`src/rtl/comm_link_controller.sv`:
```
// Pong serial-link sequencer: presence probe with timeout/retry, arbitration of game
// sends and link-level replies onto one transmitter, and receiver acknowledge/forwarding.
module comm_link_controller #(
  parameter int unsigned TIMEOUT_CYCLES = 1000000,
  parameter int unsigned MAX_RETRIES    = 3,
  parameter int unsigned TO_W           = 20
) (
  input  logic        clock,
  input  logic        reset,
  input  logic        req_ball,
  input  logic [8:0]  ball_y,
  input  logic [3:0]  vel_x,
  input  logic [3:0]  vel_y,
  input  logic        sign_y,
  input  logic        req_miss,
  input  logic        i_lost,
  input  logic        req_new_game,
  output logic [2:0]  grant,
  output logic        tx_start,
  output logic [23:0] tx_message,
  input  logic        tx_busy,
  input  logic        rx_new_message,
  input  logic        rx_are_you_there,
  input  logic        rx_I_am_here,
  output logic        rx_message_acked,
  output logic        rx_deliver,
  output logic        link_up,
  output logic        link_fail
);

  localparam logic [2:0] PROBE_SEND = 3'd0;
  localparam logic [2:0] PROBE_TX   = 3'd1;
  localparam logic [2:0] PROBE_WAIT = 3'd2;
  localparam logic [2:0] IDLE       = 3'd3;
  localparam logic [2:0] TX         = 3'd4;
  localparam logic [2:0] DEAD       = 3'd5;
  localparam logic [2:0] DEAD_TX    = 3'd6;

  localparam int unsigned RC_W = (MAX_RETRIES < 1) ? 1 : $clog2(MAX_RETRIES + 1);
  localparam logic [RC_W-1:0] MAX_RC  = RC_W'(MAX_RETRIES);
  localparam logic [TO_W-1:0] TO_LAST = TO_W'(TIMEOUT_CYCLES - 1);

  localparam logic [23:0] MSG_ARE_YOU_THERE = 24'h000010;
  localparam logic [23:0] MSG_I_AM_HERE     = 24'h000008;
  localparam logic [23:0] MSG_NEW_GAME      = 24'h000001;

  logic [2:0]      state;
  logic [TO_W-1:0] to_cnt;
  logic [RC_W-1:0] retry_cnt;
  logic            pending_reply;
  logic            tx_busy_q;
  logic            rx_new_q;

  logic rx_event;
  logic rx_ayt_ev;
  logic rx_iah_ev;
  logic rx_game_ev;
  logic busy_fall;

  // A message is consumed once per assertion of rx_new_message, however long it is held.
  always_comb begin
    rx_event   = rx_new_message & ~rx_new_q;
    rx_ayt_ev  = rx_event & rx_are_you_there;
    rx_iah_ev  = rx_event & ~rx_are_you_there & rx_I_am_here;
    rx_game_ev = rx_event & ~rx_are_you_there & ~rx_I_am_here;
    busy_fall  = tx_busy_q & ~tx_busy;
  end

  always_ff @(posedge clock) begin
    if (reset) begin
      state            <= PROBE_SEND;
      to_cnt           <= '0;
      retry_cnt        <= '0;
      pending_reply    <= 1'b0;
      tx_busy_q        <= 1'b0;
      rx_new_q         <= 1'b0;
      grant            <= '0;
      tx_start         <= 1'b0;
      tx_message       <= '0;
      rx_message_acked <= 1'b0;
      rx_deliver       <= 1'b0;
      link_up          <= 1'b0;
      link_fail        <= 1'b0;
    end else begin
      tx_start         <= 1'b0;
      grant            <= '0;
      tx_busy_q        <= tx_busy;
      rx_new_q         <= rx_new_message;
      rx_message_acked <= rx_event;
      rx_deliver       <= rx_game_ev;

      if (rx_iah_ev && state == PROBE_WAIT) link_up <= 1'b1;

      case (state)
        PROBE_SEND: begin
          if (!tx_busy) begin
            tx_message <= MSG_ARE_YOU_THERE;
            tx_start   <= 1'b1;
            state      <= PROBE_TX;
          end
        end
        PROBE_TX: begin
          if (busy_fall) begin
            to_cnt <= '0;
            state  <= PROBE_WAIT;
          end
        end
        PROBE_WAIT: begin
          if (to_cnt != '1) to_cnt <= to_cnt + 1'b1;
          // A reply landing in the timeout cycle itself takes precedence over the retry.
          if (link_up || rx_iah_ev) begin
            state <= IDLE;
          end else if (to_cnt == TO_LAST) begin
            if (retry_cnt < MAX_RC) begin
              retry_cnt <= retry_cnt + 1'b1;
              state     <= PROBE_SEND;
            end else begin
              link_fail <= 1'b1;
              state     <= DEAD;
            end
          end
        end
        IDLE: begin
          if (!tx_busy) begin
            if (pending_reply) begin
              tx_message    <= MSG_I_AM_HERE;
              tx_start      <= 1'b1;
              pending_reply <= 1'b0;
              state         <= TX;
            end else if (link_up && req_new_game) begin
              tx_message <= MSG_NEW_GAME;
              tx_start   <= 1'b1;
              grant      <= 3'b100;
              state      <= TX;
            end else if (link_up && req_miss) begin
              tx_message <= {21'd0, 1'b1, i_lost, 1'b0};
              tx_start   <= 1'b1;
              grant      <= 3'b010;
              state      <= TX;
            end else if (link_up && req_ball) begin
              tx_message <= {ball_y, vel_x, vel_y, sign_y, 1'b1, 5'd0};
              tx_start   <= 1'b1;
              grant      <= 3'b001;
              state      <= TX;
            end
          end
        end
        TX: begin
          if (busy_fall) state <= IDLE;
        end
        // DEAD keeps its own transmit-wait state so a reply never leads back to IDLE.
        DEAD: begin
          if (!tx_busy && pending_reply) begin
            tx_message    <= MSG_I_AM_HERE;
            tx_start      <= 1'b1;
            pending_reply <= 1'b0;
            state         <= DEAD_TX;
          end
        end
        DEAD_TX: begin
          if (busy_fall) state <= DEAD;
        end
        default: state <= PROBE_SEND;
      endcase

      // A request arriving while the reply is being launched still earns its own reply.
      if (rx_ayt_ev) pending_reply <= 1'b1;
    end
  end

endmodule

```
`config.mk`:
```
export PLATFORM = asap7
export DESIGN_NAME = comm_link_controller
export DESIGN_NICKNAME = d
export VERILOG_FILES = /design/src/rtl/comm_link_controller.sv
export SDC_FILE = /design/constraint.sdc
export NUM_CORES = 1
export LEC_CHECK = 0
export ABC_AREA = 1
export ABC_CLOCK_PERIOD_IN_PS = 856
export BUFFER_PORTS_ARGS = -buffer_cell BUFx4_ASAP7_75t_R
export CAP_MARGIN = 5
export CORE_MARGIN = 0.5
export CORE_UTILIZATION = 25
export CORNER = WC
export DETAILED_ROUTE_END_ITERATION = 6
export PLACE_DENSITY = 0.53
export SLEW_MARGIN = 20
export SYNTH_ARGS = -nofsm -noshare
export SYNTH_HDL_FRONTEND = slang
export SYNTH_SLANG_ARGS = --single-unit
```
`constraint.sdc`:
```
# times in ps, capacitances in fF
create_clock -name clock -period 856 [get_ports clock]
set_clock_uncertainty 15 [all_clocks]
set_input_delay 171.2 -clock clock [delete_from_list [all_inputs] [get_ports clock]]
set_output_delay 171.2 -clock clock [all_outputs]
set_load 5 [all_outputs]
```
## Yosys cells after proc, flatten, opt, wreduce, memory -nomap -nowiden

Cells that the tools add are included.

| storage, ports and cells | value |
|---|---|
| flip-flop bits (word level) | 60 |
| output and inout bits | 32 |
| word-level logic and storage cells | 110 |

| operators by class | value |
|---|---|
| $add $sub $neg | 2 |
| magnitude comparators | 1 |
| eq/ne operators | 19 |
| muxes and demuxes | 40 |
| bitwise operators | 13 |
| reductions and logical operators | 20 |

Operator list:

| cell | count |
|---|---|
| 24-bit 2-to-1 mux | 7 |
| 24-bit one-hot mux with 3 select lines | 1 |
| 3-bit 2-to-1 mux | 14 |
| 20-bit 2-to-1 mux | 2 |
| 20-bit one-hot mux with 2 select lines | 1 |
| 3-bit one-hot mux with 7 select lines | 1 |
| 20-bit by 1-bit adder with 20-bit output (second input constant) | 1 |
| 20-bit == test (second input constant) | 1 |
| 20-bit inequality test (second input constant) | 1 |
| 2-bit inequality test (second input constant) | 6 |
| 1-bit 2-to-1 mux | 11 |
| 3-bit == test (second input constant) | 3 |
| 4-bit AND reduction | 2 |
| 8-bit AND reduction | 1 |
| 1-bit NOT | 7 |
| 1-bit bitwise AND | 6 |
| 3-bit by 2-bit == test with 1-bit output (second input constant) | 2 |
| 3-bit inequality test (second input constant) | 2 |
| 3-bit AND reduction | 2 |
| 3-bit nonzero test | 2 |
| 6-bit OR reduction | 1 |
| 1-bit logical AND | 5 |
| 5-bit inequality test (second input constant) | 1 |
| 5-bit AND reduction | 1 |
| 14 further kinds | 14 |

## Depth between registers and ports, before layout

Gate-level depths: netlist (run 1).

| depth | value |
|---|---|
| word-level depth | 7 |
| mapped depth | 10 |
| depth with buffers taken out | 9 |

## Worst setup path before layout (run 1)

No wires, ideal clock.

| path | value |
|---|---|
| kind | input port to flip-flop |
| from | in req_new_game |
| to | reg tx_message[1] |
| library setup time | 29.9 ps |
| arrival | 411.0 ps |
| data required time | 811.1 ps |
| slack | 400.2 ps |
| stages on the path | 8 |
| buffers on the path | 1 |
| cell sequence | OAI21x1 OAI21x1 OAI21x1 NOR2x2 NAND2x2 BUFx6f NAND2x1 AOI21x1 |

| between the ends | value |
|---|---|
| longest elaborated chain between the ends | 5 |
| elaborated cells on any way between the ends | 7 |

RTL lines:

| item | line | RTL |
|---|---|---|
| start: declaration | 17 | `input logic req_new_game,` |
| 1-bit logical AND * | 130 | `end else if (link_up && req_new_game) begin` |
| 24-bit 2-to-1 mux | 130 |  |
| 24-bit 2-to-1 mux | 125 | `if (pending_reply) begin` |
| 24-bit 2-to-1 mux | 124 | `if (!tx_busy) begin` |
| 24-bit one-hot mux with 3 select lines | 94 | `case (state)` |
| end signal: assignment | 136 | `tx_message <= {21'd0, 1'b1, i_lost, 1'b0};` |
| end signal: assignment | 141 | `tx_message <= {ball_y, vel_x, vel_y, sign_y, 1'b1, 5'd0};` |
| end: declaration | 20 | `output logic [23:0] tx_message,` |

Every way passes the cells marked *; elsewhere a longest branch is shown, timed or not. The select of a mux whose other input is x is not followed.
A chain may end at the register's enable or synchronous reset.

## Worst setup path in the final report (run 1)

| path | value |
|---|---|
| from | reg to_cnt[0] |
| to | reg to_cnt[7] |

| between the ends | value |
|---|---|
| longest elaborated chain between the ends | 3 |
| elaborated cells on any way between the ends | 6 |

RTL lines:

| item | line | RTL |
|---|---|---|
| start: declaration | 48 | `logic [TO_W-1:0] to_cnt;` |
| start signal: assignment | 109 | `if (to_cnt != '1) to_cnt <= to_cnt + 1'b1;` |
| 20-bit by 1-bit adder with 20-bit output / 20-bit inequality test (equally long branches) | 109 |  |
| 20-bit 2-to-1 mux / 2-bit by 1-bit inequality test with 1-bit output (equally long branches) | - |  |
| 20-bit one-hot mux with 2 select lines / 3-bit AND reduction (equally long branches) | - |  |

Several ways; a longest one is shown, not always the timed one. The select of a mux whose other input is x is not followed.

==> impl_metrics.csv, run 1 <==
group,metric,value,unit
yosys,yosysSeqAreaShare,31.9,%
cts,htree_levels,3,
timing,drv_slew,0,
yosys,synthDistinctLibCells,30,
detailed_routing,dr.pass1.iters,2,
detailed_routing,wl_m4,96,um
worst_hold_path,hold_path_class,"flip-flop to flip-flop",
layout,final-seq-area,17.5,sq um
flow_run,drv_cap,0,
floorplan,io_pins,60,
timing,worst_pin_slew,208,ps
timing,hold_viol_final,0,
yosys,synth-async-reset-ratio,0,%
yosys,synth_top_area_share,31.9,%
worst_setup_path,slowest_delay,107,ps
timing,max_freq,1710,MHz
grt,gr-total-overflow,0,
detailed_routing,ant_nets,0,
floorplan,die_h,15.8,um
yosys,ys_ff_latch,60,
yosys,synthTopCellsByCount,"NAND2x1, INVx1, DFFHQNx1",
layout,drive_above_1_share,24.5,%
detailed_routing,wl_m3,471,um
worst_setup_path,crit_type,"flip-flop to flip-flop",
yosys,synth_area,54.9,sq um
worst_setup_path,cp_cell_sequence,"NOR2x1 -> NAND2x1 -> NOR2x2 -> NAND3x1 -> NOR3x1 -> BUFx2 -> OAI21x1 -> AOI21x1",
worst_setup_path,worstPathMaxFanout,12,
timing,post-route-min-period,584,ps
place,dp_hpwl,771,um
yosys,syn_inst,463,
place,io_buffers,59,
detailed_routing,via_per_inst,6.06,
yosys,avgSynthCellArea,0.119,sq um
cts,cts_tree,"built",
worst_setup_path,start_kind,"flip-flop",
cts,cts_buffer_depth,2,
grt,grt_pass1_vias,3655,
worst_setup_path,crit_path_top_delay_cell,"NOR3x1",
floorplan,core-area,215,sq um
floorplan,initial_core_util,25.5,%
cts,cts_resized,0,
detailed_routing,wl_per_cell,1.66,um
floorplan,rows,54,
timing,rsz0062_at_grt,"no",
layout,finalNetCount,545,
detailed_routing,drt-initial-drc-count,57,
layout,fill_cells,993,
cts,cts_hold_buf,0,
pwr,peakVddDrop,1.39,mV
worst_setup_path,cp.arrival,655,ps
floorplan,fp.dieW,15.8,um
run_status,status,"completed",
layout,area_growth,17.9,%
yosys,yosysMostFrequentCell,"NAND2x1",
layout,n_antenna_cell,0,
yosys,synth_top_area_cell,"DFFHQNx1",
timing,whs,64.7,ps
place,pre_cts_slack,215,ps
cts,postCtsSetupBuffers,0,
cts,path_clk_slew,32,ps
worst_setup_path,cp.buffers_inverters,1,
timing,relSlewSlack,35.1,%
cts,numCtsBuffers,9,
grt,grt_pass1_wl,1.72,mm
grt,track_usage,5.40,%
yosys,syn-num-nets,491,
timing,finalSetupTns,0,ps
detailed_routing,vias,3817,
yosys,ys_warn_count,1,
timing,fin_ws,272,ps
yosys,synth_area_leaders,"DFFHQNx1, NAND2x1, AOI21x1",
worst_setup_path,endpoint_kind,"flip-flop",
grt,grt_max_degree,29,
layout,multiInputGateArea,31.8,sq um
cts,clock-sinks,60,
timing,setup_viol,0,
place,place_congestion,0.516,
worst_setup_path,cp.required,926,ps
cts,cts_root_buf,"BUFx4",
detailed_routing,drcViolationCount,0,
pwr,power_density,3110,nW/um^2
cts,worstSkewPairLatency,92,ps
pwr,p_leak,855,nW
yosys,ys.flop_type,"DFFHQNx1",
floorplan,dieArea,250,sq um
detailed_routing,drt-m2-wl,447,um
timing,timing.final.crit_share,68.3,%
worst_setup_path,crit_family,"simple AND/OR/NAND/NOR gates",
detailed_routing,drt-total-wl,1.04,mm
## cells in the final DEF, fill, tap and decap left out, types with 3 or more instances in the layout
cell	count
NOR3x1	4
OA21x2	3
DFFHQNx1	60
AO21x1	8
AND3x1	29
AND2x2	20
XOR2x2	7
NOR2x2	4
INVx1	68
BUFx2	5
NOR2x1	32
BUFx4	68
NAND2x1	76
BUFx10	5
AOI21x1	54
NAND3x1	12
INVx3	3
INVx2	3
OAI21x1	45
## stage by stage
step	std cells	utilization, %	power, mW	instance area, sq um
3_5_place_dp	610	29.0	0.149	62.4
3_3_place_gp	608	28.8	0.149	62.0
5_1_grt	630	30.1	0.209	64.7
6_report	630	30.1	0.201	64.7
4_1_cts	626	29.8	0.196	64.0
2_1_floorplan	463	-	0.147	54.9
## flip-flops by register name (all words and copies together), names as in the netlist
| name | cells |
|---|---|
| tx_message | 24 |
| to_cnt | 20 |
| grant | 3 |
| state | 3 |
| retry_cnt | 2 |
| link_fail | 1 |
| link_up | 1 |
| pending_reply | 1 |
| rx_deliver | 1 |
| rx_message_acked | 1 |
| rx_new_q | 1 |
| tx_busy_q | 1 |
| tx_start | 1 |
## worst reg2reg max path: cells and delay by family (launching register included)
family / cells / stage delay [ps]
and+or+nand+nor: 5 / 320
buffers and inverters: 1 / 89
DFF: 1 / 104
AOI/OAI and AO/OA: 2 / 50
## path summary, 6_finish.rpt
path	to	slack, ps	start	cells after the start
setup / recovery	to_cnt[7]	272	to_cnt[0]	8
hold / removal	link_fail	65	link_fail	1
hold reg to reg	link_fail	65	link_fail	1
setup reg to reg	to_cnt[7]	272	to_cnt[0]	8
## cell families after synthesis
logic type                after synthesis  share of synthesized area, %
buffers and inverters                  98                          10.2
DFF                                    60                          31.9
xor gates and xnor gates                7                          2.05
and+or+nand+nor                       185                          32.4
AOI/OAI and AO/OA                     113                          23.6
## power breakdown
part,internal [mW],switching (mW),total (mW)
Clock,0.0218,0.0262,0.0481
Sequential,0.0704,0.00364,0.0742
Combinational,0.0256,0.0528,0.0790
Total,0.118,0.0827,0.201
## cell type report
type,instances,share of cell area (%)
multi-input combinational,305,49.1
sequential,60,27.0
timing repair buffer,69,11.5
inverter,72,5.00
tap,108,4.86
clock buffer,11,1.85
clock inverter,5,0.653
## routing by layer
metal,part of all wire (%),vias to the layer above,global-route usage [%]
M1,-,1572,-
M2,43,2068,12.8
M3,45,150,10.1
M4,9.2,27,1.93
M5,2.7,0,1.67
M6,0,0,0
M7,0,-,0
(Power assumes the default switching activity.)
==> inputs of run 2 (changes only) <==
ABC_CLOCK_PERIOD_IN_PS = 541   (was 856)
clock period = 541 ps   (was 856 ps; I/O delays follow)
==> run 2 against run 1 <==
Effect of this change: non-clock buffer count decreased by 1; clock power increased by 130%; total power increased by 71%; global-route usage about the same; core utilization increased by 0.18 points; critical endpoint is now tx_message[11]; largest power group unchanged.
==> impl_metrics.csv, run 2 (synthesized netlist as in run 1, its figures left out) <==
group,metric,value,unit
detailed_routing,drt-initial-drc-count,54,
layout,final_util,30.3,%
worst_setup_path,reg2reg_to,"tx_message[11]",
layout,finalInstanceArea,65.1,sq um
worst_setup_path,slowest_delay,133,ps
worst_setup_path,crit_path_top_delay_cell,"DFFHQNx1",
worst_setup_path,worstReg2RegStart,"state[0]",
grt,grt_pass1_vias,3712,
layout,finalNetCount,544,
timing,relSlewSlack,47.3,%
layout,largestRegisters,"tx_message (24), to_cnt (20)",
cts,numCtsBuffers,9,
cts,htree_levels,3,
worst_setup_path,start_kind,"flip-flop",
pwr,power_density,5290,nW/um^2
worst_setup_path,cp.required,595,ps
cts,postCtsSetupBuffers,0,
timing,worst_pin_slew,169,ps
floorplan,io_pins,60,
worst_hold_path,worstHoldStart,"rx_I_am_here",
worst_setup_path,crit_start,"state[0]",
run_status,status,"completed",
cts,worstSkewPairLatency,92,ps
layout,n_antenna_cell,0,
pwr,report.power.total,0.345,mW
detailed_routing,drt-total-wl,1.05,mm
worst_hold_path,hold_path_class,"input port to flip-flop",
grt,grt_max_degree,38,
place,io_buffers,59,
timing,drv_slew,0,
detailed_routing,ant_nets,0,
worst_setup_path,cp_cell_sequence,"NOR2x2 -> NAND2x2 -> AOI21x1 -> NOR2x2 -> NAND2x2 -> INVx4 -> NAND2x1 -> AOI21x1",
layout,largest_reg_flops,24,
grt,gr-total-overflow,0,
timing,finalSetupTns,0,ps
detailed_routing,via_per_inst,5.93,
place,dp_hpwl,784,um
worst_setup_path,crit_type,"flip-flop to flip-flop",
timing,fin_ws,36.8,ps
cts,cts_hold_buf,0,
cts,clock-sinks,60,
timing,post-route-min-period,504,ps
layout,top_register,"tx_message",
place,dpl-instance-area,62.7,sq um
floorplan,rows,54,
worst_setup_path,worstPathMaxFanout,23,
detailed_routing,vias,3733,
worst_setup_path,cp.arrival,558,ps
worst_setup_path,endpoint_kind,"flip-flop",
flow_run,drv_cap,0,
floorplan,dieArea,250,sq um
grt,use_m2,12.7,%
worst_setup_path,crit_end,"tx_message[11]",
floorplan,die_h,15.8,um
layout,fill_cells,1020,
timing,max_freq,1980,MHz
timing,timing.final.crit_share,93.2,%
detailed_routing,dr.pass1.iters,3,
worst_setup_path,rr_worst_depth,8,
grt,m4_usage,2.43,%
cts,cts_resized,0,
place,pre_cts_slack,40.3,ps
grt,track_usage,5.44,%
floorplan,fp.dieW,15.8,um
layout,layout_commonest_cell,"NAND2x1",
grt,grt_pass1_wl,1.74,mm
place,place_congestion,0.530,
timing,hold_viol_final,0,
timing,setup_viol,0,
cts,cts_tree,"built",
pwr,p_leak,866,nW
pwr,peakVddDrop,1.93,mV
grt,grt.busiest_layer,"M2",
layout,most-common-layout-cells,"NAND2x1, INVx1, BUFx4",
cts,path_clk_slew,32,ps
cts,cts_root_buf,"BUFx4",
detailed_routing,wl_per_cell,1.66,um
floorplan,core-area,215,sq um
layout,multiInputGateArea,31.8,sq um
layout,final-seq-area,17.5,sq um
detailed_routing,drcViolationCount,0,
worst_setup_path,ff2ff_setup_slack,37,ps
grt,gr-usage-m3,10.3,%
timing,rsz0062_at_grt,"no",
cts,cts_buffer_depth,2,
layout,area_growth,18.6,%
floorplan,initial_core_util,25.5,%
layout,drive_above_1_share,24.4,%
==> run 2: metal layers <==
| layer | wire length (um) | share of wire, % |
|---|---|---|
| M3 | 485 | 46 |
| M4 | 99 | 9.5 |
| M5 | 19 | 1.8 |
| M7 | 0 | 0 |
| M6 | 0 | 0 |
| M2 | 442 | 42 |
==> run 2: worst max-delay path: cells and delay by family (launching register included) <==
family / cells / cell delay, ps
simple gates: 5 / 198
flops: 1 / 133
compound gates: 2 / 58
buf+inv: 1 / 66
==> run 2: per-stage QoR <==
step,std cells,hold WS [ps]
2_1_floorplan,463,61.3
4_1_cts,629,36.5
5_1_grt,629,33.3
6_report,629,40.0
3_5_place_dp,613,66.6
3_3_place_gp,613,65.2
==> run 2: how the worst min path moves through the flow <==
stage | endpoint | slack [ps] | cells past startpoint
floorplan | link_fail | 61 | 1
global placement | link_fail | 65 | 1
detailed placement | link_fail | 67 | 1
CTS | rx_deliver | 37 | 3
global route | pending_reply | 33 | 2
finish | rx_deliver | 40 | 3
==> run 2: area by class of cell <==
class | count | share of cell area [%]
multi-input combinational | 305 | 48.8
inverter | 72 | 4.97
timing repair buffer | 68 | 10.7
tap | 108 | 4.84
clock inverter | 2 | 0.291
sequential | 60 | 26.9
clock buffer | 14 | 3.49
==> run 2: power by group <==
| group | switching (mW) | internal [mW] |
|---|---|---|
| sequential | 0.00551 | 0.111 |
| combinational | 0.0827 | 0.0348 |
| clock | 0.0419 | 0.0675 |
| total | 0.130 | 0.214 |
==> inputs of run 3 (changes only) <==
ABC_AREA = default   (was 1)
PLACE_DENSITY = 0.54   (was 0.53)
==> run 3 against run 2 <==
Effect of this change: first-iteration DRC count is the same; count of clock-buffer cells in the layout increased by 2; core utilization grew 0.23 points; sequential share of layout area grew 7.0 points; critical path depth is 1 lower; clock power decreased by 30%; area after synthesis decreased by 21%.
==> impl_metrics.csv, run 3 <==
group,metric,value,unit
cts,cts_buffer_depth,2,
worst_setup_path,slowest_delay,110,ps
worst_setup_path,cp.required,595,ps
detailed_routing,drcViolationCount,0,
worst_hold_path,worstHoldStart,"req_ball",
pwr,seqPwrFrac,40.3,%
worst_setup_path,crit_type,"flip-flop to flip-flop",
layout,n_antenna_cell,0,
pwr,peakVddDrop,1.47,mV
detailed_routing,vias,3044,
cts,cts_resized,0,
yosys,ys.flop_type,"DFFHQNx1",
yosys,synthDistinctLibCells,35,
timing,whs,41.1,ps
cts,path_clk_slew,30,ps
worst_setup_path,crit_path_top_delay_cell,"DFFHQNx1",
pwr,power_density,5770,nW/um^2
place,dpl-instance-area,50.0,sq um
worst_setup_path,worstReg2RegStart,"state[0]",
floorplan,fp.dieW,14.1,um
yosys,avgSynthCellArea,0.124,sq um
timing,post-route-min-period,512,ps
yosys,synth_compound_area_share,21.5,%
timing,max_freq,1950,MHz
floorplan,core-area,169,sq um
yosys,yosysSeqAreaShare,40.5,%
detailed_routing,wl_per_cell,1.61,um
yosys,synth_comb_area_leader,"simple AND/OR/NAND/NOR gates",
detailed_routing,drt-initial-drc-count,54,
layout,largestRegisters,"tx_message (24), to_cnt (20)",
layout,fill_cells,773,
grt,grt_pass1_wl,1.28,mm
yosys,syn-num-nets,376,
layout,multiInputGateArea,20.1,sq um
grt,grt_pass1_vias,2884,
yosys,synth_simple_gate_area_share,24.2,%
yosys,syn_inst,348,
pwr,power_frac_comb,33.9,%
worst_setup_path,crit_family,"compound AO/OA/AOI/OAI gates",
cts,worstSkewPairLatency,89,ps
layout,finalInstanceArea,51.7,sq um
timing,finalSetupTns,0,ps
place,place_congestion,0.548,
layout,largest_reg_flops,24,
timing,fin_ws,28.6,ps
timing,rsz0062_at_grt,"no",
place,pre_cts_slack,30.2,ps
yosys,synthXorXnorAreaFrac,0.776,%
pwr,cellInternalPower,0.199,mW
yosys,ys_warn_count,1,
worst_setup_path,cp_cell_sequence,"INVx3 -> AND4x1 -> OA21x2 -> AO221x1 -> BUFx3 -> AND2x2 -> AO32x1",
timing,drv_slew,0,
timing,hold_viol_final,0,
grt,grt_max_degree,27,
place,io_buffers,59,
detailed_routing,ant_nets,0,
yosys,synth_fa_ha_area_share,0,%
place,place_inst,479,
floorplan,dieArea,200,sq um
layout,most-common-layout-cells,"BUFx4, DFFHQNx1, INVx1",
layout,drive_above_1_share,36.6,%
layout,final_cells,495,
timing,relSlewSlack,64.1,%
cts,htree_levels,3,
pwr,clkPwrFrac,25.8,%
detailed_routing,via_per_inst,6.15,
grt,gr-total-overflow,0,
pwr,power_switching,0.0982,mW
worst_hold_path,hold_path_class,"input port to flip-flop",
floorplan,initial_core_util,25.5,%
cts,numCtsBuffers,9,
layout,area_growth,19.7,%
cts,cts_tree,"built",
cts,cts_hold_buf,0,
pwr,switching_share,32.9,%
yosys,synth-async-reset-ratio,0,%
cts,cts_root_buf,"BUFx4",
cts,clock-sinks,60,
layout,layout_commonest_cell,"BUFx4",
place,dp_hpwl,592,um
yosys,synth_area_leaders,"DFFHQNx1, BUFx2, AO32x1",
worst_setup_path,worstPathMaxFanout,26,
run_status,status,"completed",
layout,final-seq-area,17.5,sq um
yosys,ys_ff_latch,60,
pwr,p_leak,694,nW
flow_run,drv_cap,0,
timing,worst_pin_slew,115,ps
detailed_routing,dr.pass1.iters,2,
yosys,synth_top_area_cell,"DFFHQNx1",
timing,timing.final.crit_share,94.7,%
cts,postCtsSetupBuffers,0,
worst_setup_path,start_kind,"flip-flop",
floorplan,io_pins,60,
worst_setup_path,cp.arrival,566,ps
yosys,synth_area,43.2,sq um
grt,track_usage,5.00,%
pwr,report.power.total,0.298,mW
layout,finalNetCount,422,
worst_setup_path,cp.buffers_inverters,2,
yosys,yosysMostFrequentCell,"DFFHQNx1",
timing,setup_viol,0,
worst_setup_path,crit_start,"state[0]",
yosys,synthTopCellsByCount,"DFFHQNx1, INVx1, BUFx2",
detailed_routing,drt-total-wl,798,um
floorplan,rows,48,
floorplan,die_h,14.1,um
worst_setup_path,endpoint_kind,"flip-flop",
layout,top_register,"tx_message",
layout,final_util,30.5,%
yosys,synth_top_area_share,40.5,%
## run 3: per-layer routing
layer,vias up,track usage [%],wire [um]
M1,1263,-,-
M2,1609,11.0,333
M3,122,9.37,366
M4,50,2.56,67
M5,0,1.62,31
M6,0,0,0
M7,-,0,0
## run 3: cells by family (layout without fill, tap and decap cells)
kind of cell / count (synthesis) / count (layout)
AO/OA/AOI/OAI: 81 / 81
XOR/XNOR: 2 / 2
buffers and inverters: 94 / 145
flip-flops: 60 / 60
AND/OR/NAND/NOR: 111 / 111
## run 3: power groups by stage
stage                     combinational [mW]  clock [mW]  sequential [mW]
final                                  0.101      0.0768            0.120
after global routing                   0.106      0.0823            0.121
after CTS                              0.102      0.0786            0.120
after detailed placement               0.101           0            0.124
after global placement                 0.102           0            0.124
after floorplan                       0.0895           0            0.123
## run 3: worst paths after layout
| path | to | slack [ps] | cells after the start |
|---|---|---|---|
| min reg2reg | to_cnt[2] | 72 | 1 |
| min | grant[0] | 41 | 2 |
| max | tx_message[1] | 29 | 7 |
| max reg2reg | tx_message[1] | 29 | 7 |
## run 3: cell type report
| cell class | instances | area share (%) |
|---|---|---|
| multi-input cells | 194 | 38.8 |
| flip-flops and latches | 60 | 33.8 |
| repair buffers | 77 | 14.2 |
| well taps | 96 | 5.41 |
| inverters | 52 | 4.48 |
| clock buffers | 16 | 3.27 |
